## src/rtl/memory_bus_arbiter_pkg.sv

```systemverilog
// Shared encodings for memory_bus_arbiter: FSM state values and requester IDs.
// Optional build macro ARB_ROUND_ROBIN_EN selects round-robin tie-breaking.
package memory_bus_arbiter_pkg;

   typedef enum logic [1:0] {
      ARB_IDLE = 2'b00,
      ARB_BUSY = 2'b01,
      ARB_DONE = 2'b10
   } arb_state_t;

   localparam logic ARB_REQ_INSTR = 1'b0;
   localparam logic ARB_REQ_DATA  = 1'b1;

endpackage

```

## src/rtl/memory_bus_arbiter_grant_select.sv

```systemverilog
// Combinational winner choice between the instruction and data requesters.
// A tie goes to the requester that did not win last; a lone request always wins.
module arb_grant_select
   import memory_bus_arbiter_pkg::*;
(
   input  logic i_instr_req,
   input  logic i_data_req,
   input  logic i_last_grant,
   output logic o_any,
   output logic o_winner
);

   always_comb begin
      o_any    = i_instr_req | i_data_req;
      o_winner = ARB_REQ_INSTR;
      if (i_instr_req && i_data_req) begin
         o_winner = ~i_last_grant;
      end else if (i_data_req) begin
         o_winner = ARB_REQ_DATA;
      end
   end

endmodule

```

## src/rtl/memory_bus_arbiter.sv

```systemverilog
// Shares one memory port between instruction and data requesters, one transaction at a time.
// Build option ARB_ROUND_ROBIN_EN: alternate on ties instead of fixed data priority.
module memory_bus_arbiter
   import memory_bus_arbiter_pkg::*;
#(
   parameter int ADDR_WIDTH = 32,
   parameter int DATA_WIDTH = 32
) (
   input  logic                  clk,
   input  logic                  reset,
   input  logic                  instr_read,
   input  logic                  instr_write,
   input  logic [ADDR_WIDTH-1:0] instr_address,
   input  logic [DATA_WIDTH-1:0] instr_write_data,
   output logic [DATA_WIDTH-1:0] instr_read_data,
   output logic                  instr_response,
   input  logic                  data_read,
   input  logic                  data_write,
   input  logic [ADDR_WIDTH-1:0] data_address,
   input  logic [DATA_WIDTH-1:0] data_write_data,
   output logic [DATA_WIDTH-1:0] data_read_data,
   output logic                  data_response,
   output logic                  mem_read,
   output logic                  mem_write,
   output logic [ADDR_WIDTH-1:0] mem_address,
   output logic [DATA_WIDTH-1:0] mem_write_data,
   input  logic [DATA_WIDTH-1:0] mem_read_data,
   input  logic                  mem_response,
   output logic                  grant,
   output logic                  busy,
   output arb_state_t            dbg_state
);

   arb_state_t            r_state;
   arb_state_t            w_next_state;
   logic                  r_grant;
   logic                  r_op_write;
   logic [ADDR_WIDTH-1:0] r_addr;
   logic [DATA_WIDTH-1:0] r_wdata;
   logic [DATA_WIDTH-1:0] r_instr_rdata;
   logic [DATA_WIDTH-1:0] r_data_rdata;
   logic                  w_instr_req;
   logic                  w_data_req;
   logic                  w_any;
   logic                  w_winner;
   logic                  w_last_grant;

   assign w_instr_req = instr_read | instr_write;
   assign w_data_req  = data_read  | data_write;

`ifdef ARB_ROUND_ROBIN_EN
   logic r_rr_ptr;

   // Remembers the owner of the last completed transaction; abandoned ones do not count.
   always_ff @(posedge clk) begin
      if (!reset) begin
         r_rr_ptr <= ARB_REQ_INSTR;
      end else if (r_state == ARB_DONE) begin
         r_rr_ptr <= r_grant;
      end
   end

   assign w_last_grant = r_rr_ptr;
`else
   assign w_last_grant = ARB_REQ_INSTR;
`endif

   arb_grant_select u_grant_select (
      .i_instr_req  (w_instr_req),
      .i_data_req   (w_data_req),
      .i_last_grant (w_last_grant),
      .o_any        (w_any),
      .o_winner     (w_winner)
   );

   always_ff @(posedge clk) begin
      if (!reset) begin
         r_state <= ARB_IDLE;
      end else begin
         r_state <= w_next_state;
      end
   end

   always_comb begin
      w_next_state = r_state;
      unique case (r_state)
         ARB_IDLE: if (w_any) w_next_state = ARB_BUSY;
         ARB_BUSY: if (mem_response) w_next_state = ARB_DONE;
         ARB_DONE: w_next_state = ARB_IDLE;
         default:  w_next_state = ARB_IDLE;
      endcase
   end

   // Request fields are frozen at grant so the owner may change them while BUSY.
   always_ff @(posedge clk) begin
      if (!reset) begin
         r_grant       <= ARB_REQ_INSTR;
         r_op_write    <= 1'b0;
         r_addr        <= '0;
         r_wdata       <= '0;
         r_instr_rdata <= '0;
         r_data_rdata  <= '0;
      end else begin
         if (r_state == ARB_IDLE && w_any) begin
            r_grant <= w_winner;
            if (w_winner == ARB_REQ_DATA) begin
               r_op_write <= data_write;
               r_addr     <= data_address;
               r_wdata    <= data_write_data;
            end else begin
               r_op_write <= instr_write;
               r_addr     <= instr_address;
               r_wdata    <= instr_write_data;
            end
         end
         if (r_state == ARB_BUSY && mem_response && !r_op_write) begin
            if (r_grant == ARB_REQ_DATA) begin
               r_data_rdata <= mem_read_data;
            end else begin
               r_instr_rdata <= mem_read_data;
            end
         end
      end
   end

   assign mem_read        = (r_state == ARB_BUSY) && !r_op_write;
   assign mem_write       = (r_state == ARB_BUSY) &&  r_op_write;
   assign mem_address     = r_addr;
   assign mem_write_data  = r_wdata;
   assign instr_response  = (r_state == ARB_DONE) && (r_grant == ARB_REQ_INSTR);
   assign data_response   = (r_state == ARB_DONE) && (r_grant == ARB_REQ_DATA);
   assign instr_read_data = r_instr_rdata;
   assign data_read_data  = r_data_rdata;
   assign grant           = r_grant;
   assign busy            = (r_state != ARB_IDLE);
   assign dbg_state       = r_state;

endmodule

```

## config.mk

```make
export PLATFORM = asap7
export DESIGN_NAME = memory_bus_arbiter
export DESIGN_NICKNAME = d
export VERILOG_FILES = /design/src/rtl/memory_bus_arbiter_pkg.sv /design/src/rtl/memory_bus_arbiter_grant_select.sv /design/src/rtl/memory_bus_arbiter.sv
export SDC_FILE = /design/constraint.sdc
export NUM_CORES = 1
export LEC_CHECK = 0
export ABC_AREA = 0
export BUFFER_PORTS_ARGS = -buffer_cell BUFx4_ASAP7_75t_R
export CORE_ASPECT_RATIO = 1.75
export CORE_MARGIN = 1
export CORE_UTILIZATION = 54
export CORNER = TC
export CTS_CLUSTER_SIZE = 10
export DETAILED_ROUTE_END_ITERATION = 6
export GPL_TIMING_DRIVEN = 1
export PLACE_DENSITY = 0.85
export SYNTH_ARGS = -nofsm -noshare
export SYNTH_HDL_FRONTEND = slang
export SYNTH_SLANG_ARGS = --single-unit
```

## constraint.sdc

```tcl
# times in ps, capacitances in fF
create_clock -name clk -period 510 [get_ports clk]
set_input_delay 102 -clock clk [delete_from_list [all_inputs] [get_ports clk]]
set_output_delay 102 -clock clk [all_outputs]
set_load 0.5 [all_outputs]
```

==> results of run 1 <==
## layout by cell type, fill, tap and decap left out, types with 5 or more instances in the layout
cell and count:
OR5x1 34, BUFx2 5, OA211x2 99, AO21x1 130
BUFx10 21, BUFx3 13, INVx1 134, DFFHQNx1 131
OA21x2 64, AOI221x1 30, BUFx4 303, NOR2x1 31
## how the worst max path moves through the flow
stage,end,slack (ps),cells after the start
after floorplan,busy,235,4
after global placement,mem_write_data[13]$_SDFFE_PN0P_,165,5
after detailed placement,mem_write_data[6]$_SDFFE_PN0P_,162,5
after CTS,busy,117,3
after global routing,data_response,105,3
final,data_response,117,3
## cells by family after synthesis
kind of cell    after synthesis  share of synthesized area [%]
compound gates              325                           37.8
buf+inv                     219                           13.0
flops                       132                           40.6
simple gates                 80                           8.56
## cell type report
cell class	instances	area share (%)
clock buffers	29	4.32
clock inverters	3	0.190
inverters	136	4.59
multi-input cells	405	33.7
flip-flops and latches	132	29.6
well taps	128	2.87
repair buffers	317	24.8
## critical path: cells and delay by family, from the launching register on
kind                   cells  cell delay (ps)
flip-flops                 1               70
AND/OR/NAND/NOR            1               40
buffers and inverters      2               95
## power by group
part	internal (µW)	switching, µW
logic	135	94.2
registers	348	9.37
clock network	229	123
## per-layer routing
metal	GRT usage (%)	wire [µm]	share of wire, %
M5	8.43	255	9.8
M6	0	0	0
M3	26.2	1240	48
M4	7.29	338	13
M2	23.5	772	30
M7	0	0	0
## state kept, by name, indices dropped and copies added (netlist names)
register,cells
mem_write_data,32
grant,1
instr_read_data,32
dbg_state,2
mem_address,32
r_op_write,1
data_read_data,32
## metrics by stage
stage / instance area, µm² / worst slack [ps] / hold WS, ps / total power, µW
finish: 130 / 117 / 50.7 / 937
CTS: 130 / 117 / 48.7 / 939
floorplan: 94.7 / 235 / 58.3 / 502
global placement: 124 / 165 / 61.2 / 592
detailed placement: 124 / 162 / 60.6 / 594
global route: 130 / 105 / 46.0 / 958
==> results.py, run 1 <==
metrics = {
    "floorplanning": {
        "die_w_um": 12.0,
        "pin_count": 303,
        "initial_utilization_pct": 55.2,
        "rows": 64,
        "die-area_um2": 234,
        "coreArea_um2": 172,
        "die_y_um": 19.5,
    },
    "timing": {
        "fin_crit_sh_pct": 77.0,
        "period_minus_slack_ps": 393,
        "fmax_ghz": 2.55,
        "slew_viol_final": 0,
        "hold_viol": 0,
        "rsz0062_at_grt": "false",
        "setup_viol": 0,
        "worst_pin_slew_ps": 204,
        "tns_ps": 0,
        "fin_skew_ps": 4.39,
        "max_slew_margin_pct": 36.3,
    },
    "logic_synthesis": {
        "netlist_area_um2": 94.7,
        "synth_area_leaders": "DFFHQNx1, OA211x2, AO21x1, OA21x2, AOI221x1",
        "async_reset_ff_share_pct": 0,
        "synth.most_common_cell": "INVx1",
        "postSynthCellCount": 756,
        "synth_cell_types": 21,
        "yosysTopAreaCellShare_pct": 40.6,
        "ys_top_cells_by_count": "INVx1, DFFHQNx1, AO21x1",
        "ys_seq_area_share_pct": 40.6,
        "synthFlopType": "DFFHQNx1",
        "synth_area_per_cell_um2": 0.125,
        "ys_warn_count": 1,
        "synth_seq_cells": 132,
        "syn_nets": 923,
        "synth_top_area_cell": "DFFHQNx1",
    },
    "placement": {
        "gp_congestion": 0.579,
        "io_buffers": 302,
        "dpl.hpwl_mm": 1.88,
        "dp.cells": 1118,
    },
    "layout": {
        "register_area_um2": 38.5,
        "nNetsFinal": 1176,
        "final_util_pct": 75.9,
        "diodes": 0,
        "instances_no_fill": 1150,
        "multi_input_area_um2": 43.9,
        "syn_to_final_growth_pct": 37.5,
        "n_fill_cell": 904,
        "drive_gt1_share_pct": 50.6,
    },
    "route": {
        "ant_nets": 0,
        "wl_per_cell_um": 2.27,
        "vias": 8206,
        "dr.pass1.iters": 5,
        "drc": 0,
        "wl_mm": 2.61,
        "drt_iter0_drc": 244,
        "via_per_inst": 7.14,
    },
    "worst_setup_path": {
        "r2r_start": "dbg_state[1]$_SDFFE_PN0P_",
        "slowest_stage": "INVx1",
        "worstPathArrival_ps": 291,
        "reg2reg_to": "mem_write_data[6]$_SDFFE_PN0P_",
        "crit_required_ps": 408,
        "max_stage_delay_ps": 71,
        "start_kind": "flip-flop",
        "critPathMaxFanout": 19,
        "crit_path_cell_trace": "INVx1 > AND3x1 > BUFx4",
        "path_class": "flip-flop to output pin",
        "ff2ff_setup_slack_ps": 159,
        "cp-startpoint": "dbg_state[1]$_SDFFE_PN0P_",
        "r2r_cells": 4,
        "cp-end-kind": "output pin",
    },
    "clock_tree": {
        "post_cts_resized": 0,
        "path_clk_slew_ps": 14,
        "cts_hold_buf": 0,
        "cts_tree": "done",
        "clk_path_buf_depth": 2,
        "cts.sinks": 132,
        "cts-buffers-inserted": 17,
        "htreeDepth": 4,
        "root_buffer": "BUFx4",
        "postCtsSetupRepairBufs": 0,
        "clk_latency_ps": 82,
    },
    "global_routing": {
        "grt_max_degree": 103,
        "grt_pass1_vias": 7991,
        "gr-total-overflow": 0,
        "grt_pass1_wl_mm": 4.01,
        "track_usage_pct": 13.3,
    },
    "min_path": {
        "min_path_cells": 2,
        "hold_path.class": "primary input to flip-flop",
        "hold_start": "mem_response",
        "holdPathEnd": "dbg_state[1]$_SDFFE_PN0P_",
    },
    "power": {
        "power_density_nw_per_um2": 7200,
        "peakVddDrop_v": 0.00399,
        "power_leakage_uw": 0.125,
    },
    "status": {
        "run_status": "complete, no violations",
    },
    "job": {
        "max_cap_violations": 0,
    },
}
Note: power is estimated with default switching activity, not from simulation.
==> run 2, diff against run 1 <==
--- a/config.mk
+++ b/config.mk
@@ -9,12 +9,12 @@
 export BUFFER_PORTS_ARGS = -buffer_cell BUFx4_ASAP7_75t_R
 export CORE_ASPECT_RATIO = 1.75
 export CORE_MARGIN = 1
-export CORE_UTILIZATION = 54
+export CORE_UTILIZATION = 50
 export CORNER = TC
 export CTS_CLUSTER_SIZE = 10
 export DETAILED_ROUTE_END_ITERATION = 6
 export GPL_TIMING_DRIVEN = 1
-export PLACE_DENSITY = 0.85
+export PLACE_DENSITY = 0.8
 export SYNTH_ARGS = -nofsm -noshare
 export SYNTH_HDL_FRONTEND = slang
 export SYNTH_SLANG_ARGS = --single-unit
==> constraint.sdc (replaced) <==
# times in ps, capacitances in fF
create_clock -name clk -period 370 [get_ports clk]
set_input_delay 74 -clock clk [delete_from_list [all_inputs] [get_ports clk]]
set_output_delay 74 -clock clk [all_outputs]
set_load 0.5 [all_outputs]
==> run 2 against run 1 <==
Net effect: sequential cell count did not move; critical path depth did not move; clock power rose by 17%; non-clock buffer count rose by 8.
==> results.py, run 2 (synthesis gave the netlist of run 1 again) <==
metrics = {
    "placement": {
        "io_buffers": 302,
        "dpl_cell_area_um2": 125,
        "gp_congestion": 0.580,
        "dpl.hpwl_mm": 1.92,
        "preCtsSetupSlack_ps": 65.2,
    },
    "job": {
        "max_cap_violations": 0,
    },
    "route": {
        "dr.pass1.iters": 4,
        "wirelength_m2_um": 787,
        "ant_nets": 0,
        "wl_mm": 2.59,
        "drt_iter0_drc": 250,
        "drc": 0,
        "via_per_inst": 7.02,
        "vias": 8145,
        "wl_per_cell_um": 2.23,
        "route.m4.wl_um": 313,
        "m3_length_mm": 1.26,
    },
    "min_path": {
        "min_path_cells": 2,
        "hold_start": "mem_response",
        "hold_path.class": "primary input to flip-flop",
        "holdPathEnd": "dbg_state[1]$_SDFFE_PN0P_",
    },
    "floorplanning": {
        "coreArea_um2": 188,
        "die_w_um": 12.4,
        "pin_count": 303,
        "die-area_um2": 251,
        "initial_utilization_pct": 50.5,
        "rows": 67,
        "die_y_um": 20.2,
    },
    "layout": {
        "diodes": 0,
        "final_cell_mix": "BUFx4, INVx1, DFFHQNx1",
        "syn_to_final_growth_pct": 37.4,
        "n_fill_cell": 1045,
        "drive_gt1_share_pct": 50.9,
        "mostFrequentLayoutCell": "BUFx4",
        "final_util_pct": 69.4,
        "nNetsFinal": 1184,
        "final_area_um2": 130,
    },
    "clock_tree": {
        "cts_hold_buf": 0,
        "clk_path_buf_depth": 2,
        "post_cts_resized": 1,
        "htreeDepth": 4,
        "path_clk_slew_ps": 14,
        "cts-buffers-inserted": 17,
        "root_buffer": "BUFx4",
        "clk_latency_ps": 82,
        "cts_tree": "done",
        "cts.sinks": 132,
        "postCtsSetupRepairBufs": 0,
    },
    "timing": {
        "fin_crit_sh_pct": 95.6,
        "setup_viol": 0,
        "worst_pin_slew_ps": 154,
        "slew_viol_final": 0,
        "max_slew_margin_pct": 51.8,
        "worst_slack_ps": 16.3,
        "rsz0062_at_grt": "false",
        "period_minus_slack_ps": 354,
        "hold_viol": 0,
        "fin_skew_ps": 4.48,
        "tns_ps": 0,
        "fmax_ghz": 2.83,
    },
    "worst_setup_path": {
        "reg2reg_to": "mem_write_data[0]$_SDFFE_PN0P_",
        "ff2ff_setup_slack_ps": 67,
        "path_class": "flip-flop to output pin",
        "r2r_cells": 4,
        "critPathMaxFanout": 14,
        "start_kind": "flip-flop",
        "r2r_start": "dbg_state[1]$_SDFFE_PN0P_",
        "cp-end-kind": "output pin",
        "worstPathArrival_ps": 280,
        "crit_required_ps": 296,
    },
    "power": {
        "p_comb_share_pct": 25.8,
        "finalPower_uw": 1220,
        "clkPwrFrac_pct": 33.7,
        "p_int_uw": 918,
        "peakVddDrop_v": 0.00600,
        "power_leakage_uw": 0.125,
        "p_switching_uw": 302,
        "power_frac_seq_pct": 40.5,
        "power_density_nw_per_um2": 9370,
        "switching_share_pct": 24.7,
    },
    "global_routing": {
        "grt_max_degree": 68,
        "grt_pass1_vias": 7966,
        "gr-total-overflow": 0,
        "track_usage_pct": 12.5,
        "grt_pass1_wl_mm": 3.96,
    },
    "status": {
        "run_status": "complete, no violations",
    },
}
==> run 2: cell count changes in the layout (fill, tap and decap cells not counted), sizes merged <==
cell  delta
BUF      +6
INV      -1
==> run 2: power by group through the flow <==
stage / Combinational [µW] / Clock (µW) / Sequential (µW)
floorplan: 189 / 0 / 503
global placement: 314 / 0 / 506
detailed placement: 315 / 0 / 506
CTS: 317 / 413 / 494
global route: 329 / 428 / 495
finish: 315 / 412 / 494
==> run 2: final cells by class <==
cell class | count | area (µm²) | area share, %
multi-input combinational | 405 | 43.9 | 33.7
sequential | 132 | 38.5 | 29.6
timing repair buffer | 325 | 33.1 | 25.4
inverter | 136 | 5.99 | 4.60
clock buffer | 27 | 4.67 | 3.58
tap | 134 | 3.91 | 3.00
clock inverter | 2 | 0.146 | 0.112
==> run 2: layer usage <==
metal,part of all wire [%],global-route usage [%],vias to the layer above
M6,0,0,0
M2,30,22.7,4173
M4,12,6.82,201
M1,-,-,3186
M3,49,24.9,585
M7,0,0,-
M5,8.8,6.85,0
==> run 2: how the worst max path moves through the flow <==
| stage | start | endpoint | slack (ps) | cells after the start |
|---|---|---|---|---|
| 6_report | grant$_SDFFE_PN0P_ | data_response | 16 | 3 |
| 5_1_grt | grant$_SDFFE_PN0P_ | data_response | 7 | 3 |
| 4_1_cts | grant$_SDFFE_PN0P_ | data_response | 15 | 3 |
| 3_5_place_dp | data_read | mem_write_data[10]$_SDFFE_PN0P_ | 65 | 5 |
| 3_3_place_gp | data_read | mem_address[28]$_SDFFE_PN0P_ | 68 | 5 |
| 2_1_floorplan | dbg_state[1]$_SDFFE_PN0P_ | busy | 123 | 4 |
==> run 2: per-stage QoR <==
stage | hold slack, ps | std cells
floorplan | 58.3 | 756
global placement | 61.2 | 1132
detailed placement | 60.5 | 1132
CTS | 21.1 | 1161
global route | 18.6 | 1161
finish | 23.4 | 1161
==> run 2: critical path, stage by stage (launching register included) <==
cell      delay [ps]
DFFHQNx2          92
INVx2             46
AND3x1            34
BUFx4             24
==> run 3, diff against run 2 <==
--- a/config.mk
+++ b/config.mk
@@ -14,7 +14,7 @@
 export CTS_CLUSTER_SIZE = 10
 export DETAILED_ROUTE_END_ITERATION = 6
 export GPL_TIMING_DRIVEN = 1
-export PLACE_DENSITY = 0.8
+export PLACE_DENSITY_LB_ADDON = 0.25
 export SYNTH_ARGS = -nofsm -noshare
 export SYNTH_HDL_FRONTEND = slang
 export SYNTH_SLANG_ARGS = --single-unit
==> run 3 against run 2 <==
Net effect: global-route usage down 0.28 points; maximum frequency up 0.98%; count of clock-buffer cells in the layout unchanged; die area unchanged; register-to-register slack better by 38 ps; non-clock buffer count down 1; final area up 0.35%; combinational power about the same; via count up 0.29%; highest routed layer unchanged.
==> results.py, run 3 (synthesis gave the netlist of run 1 again) <==
metrics = {
    "timing": {
        "slew_viol_final": 0,
        "fin_skew_ps": 5.16,
        "max_slew_margin_pct": 46.4,
        "worst_pin_slew_ps": 172,
        "setup_viol": 0,
        "fin_crit_sh_pct": 94.7,
        "period_minus_slack_ps": 350,
        "tns_ps": 0,
        "fmax_ghz": 2.86,
        "rsz0062_at_grt": "false",
        "hold_viol": 0,
    },
    "worst_setup_path": {
        "reg2reg_to": "instr_read_data[27]$_SDFFE_PN0P_",
        "critPathMaxFanout": 67,
        "cp-end-kind": "output pin",
        "r2r_cells": 4,
        "path_class": "flip-flop to output pin",
        "start_kind": "flip-flop",
        "crit_required_ps": 296,
        "worstPathArrival_ps": 276,
        "ff2ff_setup_slack_ps": 105,
        "r2r_start": "grant$_SDFFE_PN0P_",
    },
    "floorplanning": {
        "die_w_um": 12.4,
        "die_y_um": 20.2,
        "initial_utilization_pct": 50.5,
        "rows": 67,
        "die-area_um2": 251,
        "pin_count": 303,
        "coreArea_um2": 188,
    },
    "status": {
        "run_status": "complete, no violations",
    },
    "min_path": {
        "hold_path.class": "primary input to flip-flop",
        "min_path_cells": 2,
        "holdPathEnd": "dbg_state[1]$_SDFFE_PN0P_",
        "hold_start": "mem_response",
    },
    "route": {
        "drt_iter0_drc": 287,
        "via_per_inst": 7.02,
        "wirelength_m2_um": 786,
        "drc": 0,
        "ant_nets": 0,
        "wl_per_cell_um": 2.18,
        "vias": 8169,
        "route.m4.wl_um": 312,
        "m3_length_mm": 1.26,
        "wl_mm": 2.54,
        "dr.pass1.iters": 4,
    },
    "global_routing": {
        "grt_pass1_vias": 7862,
        "gr-total-overflow": 0,
        "track_usage_pct": 12.2,
        "grt_max_degree": 103,
        "grt_pass1_wl_mm": 3.90,
    },
    "placement": {
        "io_buffers": 302,
        "dpl_cell_area_um2": 125,
        "gp_congestion": 0.559,
        "dpl.hpwl_mm": 1.85,
    },
    "power": {
        "power_density_nw_per_um2": 9620,
        "peakVddDrop_v": 0.00496,
        "power_leakage_uw": 0.126,
    },
    "clock_tree": {
        "root_buffer": "BUFx4",
        "clk_path_buf_depth": 2,
        "clk_latency_ps": 83,
        "htreeDepth": 4,
        "cts.sinks": 132,
        "path_clk_slew_ps": 15,
        "cts_tree": "done",
        "cts-buffers-inserted": 17,
    },
    "layout": {
        "n_fill_cell": 970,
        "nNetsFinal": 1183,
        "final_cell_mix": "BUFx4, INVx1, DFFHQNx1",
        "mostFrequentLayoutCell": "BUFx4",
        "diodes": 0,
        "drive_gt1_share_pct": 50.9,
        "syn_to_final_growth_pct": 37.9,
        "final_area_um2": 131,
    },
    "job": {
        "max_cap_violations": 0,
    },
}
-- run 3: area by class of cell --
class                      count  area, µm²  share of cell area (%)
clock inverter                 5      0.394                   0.301
clock buffer                  27       4.94                    3.78
inverter                     136       5.98                    4.58
sequential                   132       38.5                    29.5
tap                          134       3.91                    2.99
multi-input combinational    405       43.9                    33.6
timing repair buffer         324       33.0                    25.3
-- run 3: layer usage --
metal / up-vias / global-route usage [%] / share of wire, %
M3: 589 / 24.8 / 50
M5: 0 / 5.26 / 6.9
M2: 4221 / 23.0 / 31
M6: 0 / 0 / 0
M7: - / 0 / 0
M1: 3187 / - / -
M4: 172 / 6.56 / 12
-- run 3: through the flow --
stage / util (%) / setup slack (ps) / hold WS [ps] / power (µW) / cells
final: 69.7 / 19.8 / 21.5 / 1260 / 1163
after global routing: 69.7 / 11.3 / 16.1 / 1290 / 1163
after CTS: 69.5 / 6.18 / 19.0 / 1260 / 1160
after detailed placement: 66.7 / 66.1 / 61.2 / 820 / 1128
after global placement: 66.7 / 68.5 / 61.0 / 818 / 1128
after floorplan: - / 123 / 58.3 / 692 / 756
-- run 3: how the worst max path moves through the flow --
stage	cells after the start	from	slack, ps	endpoint
final	4	dbg_state[0]$_SDFFE_PN0P_	20	busy
after global routing	4	dbg_state[0]$_SDFFE_PN0P_	11	busy
after CTS	4	dbg_state[0]$_SDFFE_PN0P_	6	busy
after detailed placement	5	data_write	66	mem_write_data[20]$_SDFFE_PN0P_
after global placement	5	data_write	68	mem_write_data[10]$_SDFFE_PN0P_
after floorplan	4	dbg_state[1]$_SDFFE_PN0P_	123	busy
-- run 3: power by group --
part | internal [µW] | total [µW] | switching [µW] | leakage [µW]
sequential | 479 | 492 | 12.7 | 0.0296
combinational | 188 | 317 | 129 | 0.0883
clock | 275 | 448 | 173 | 0.00765
total | 942 | 1260 | 314 | 0.126
-- run 3: what timing repair did --
action,4_1_cts,5_1_grt
resized for setup,0,1
hold buffers,0,0
setup buffers,0,3
endpoints found under the setup margin,0,1
-- run 3: worst max-delay path: stages (launching register included) --
cell and delay (ps):
DFFHQNx1 58, AND2x2 31, BUFx8 41, INVx1 17
BUFx4 29
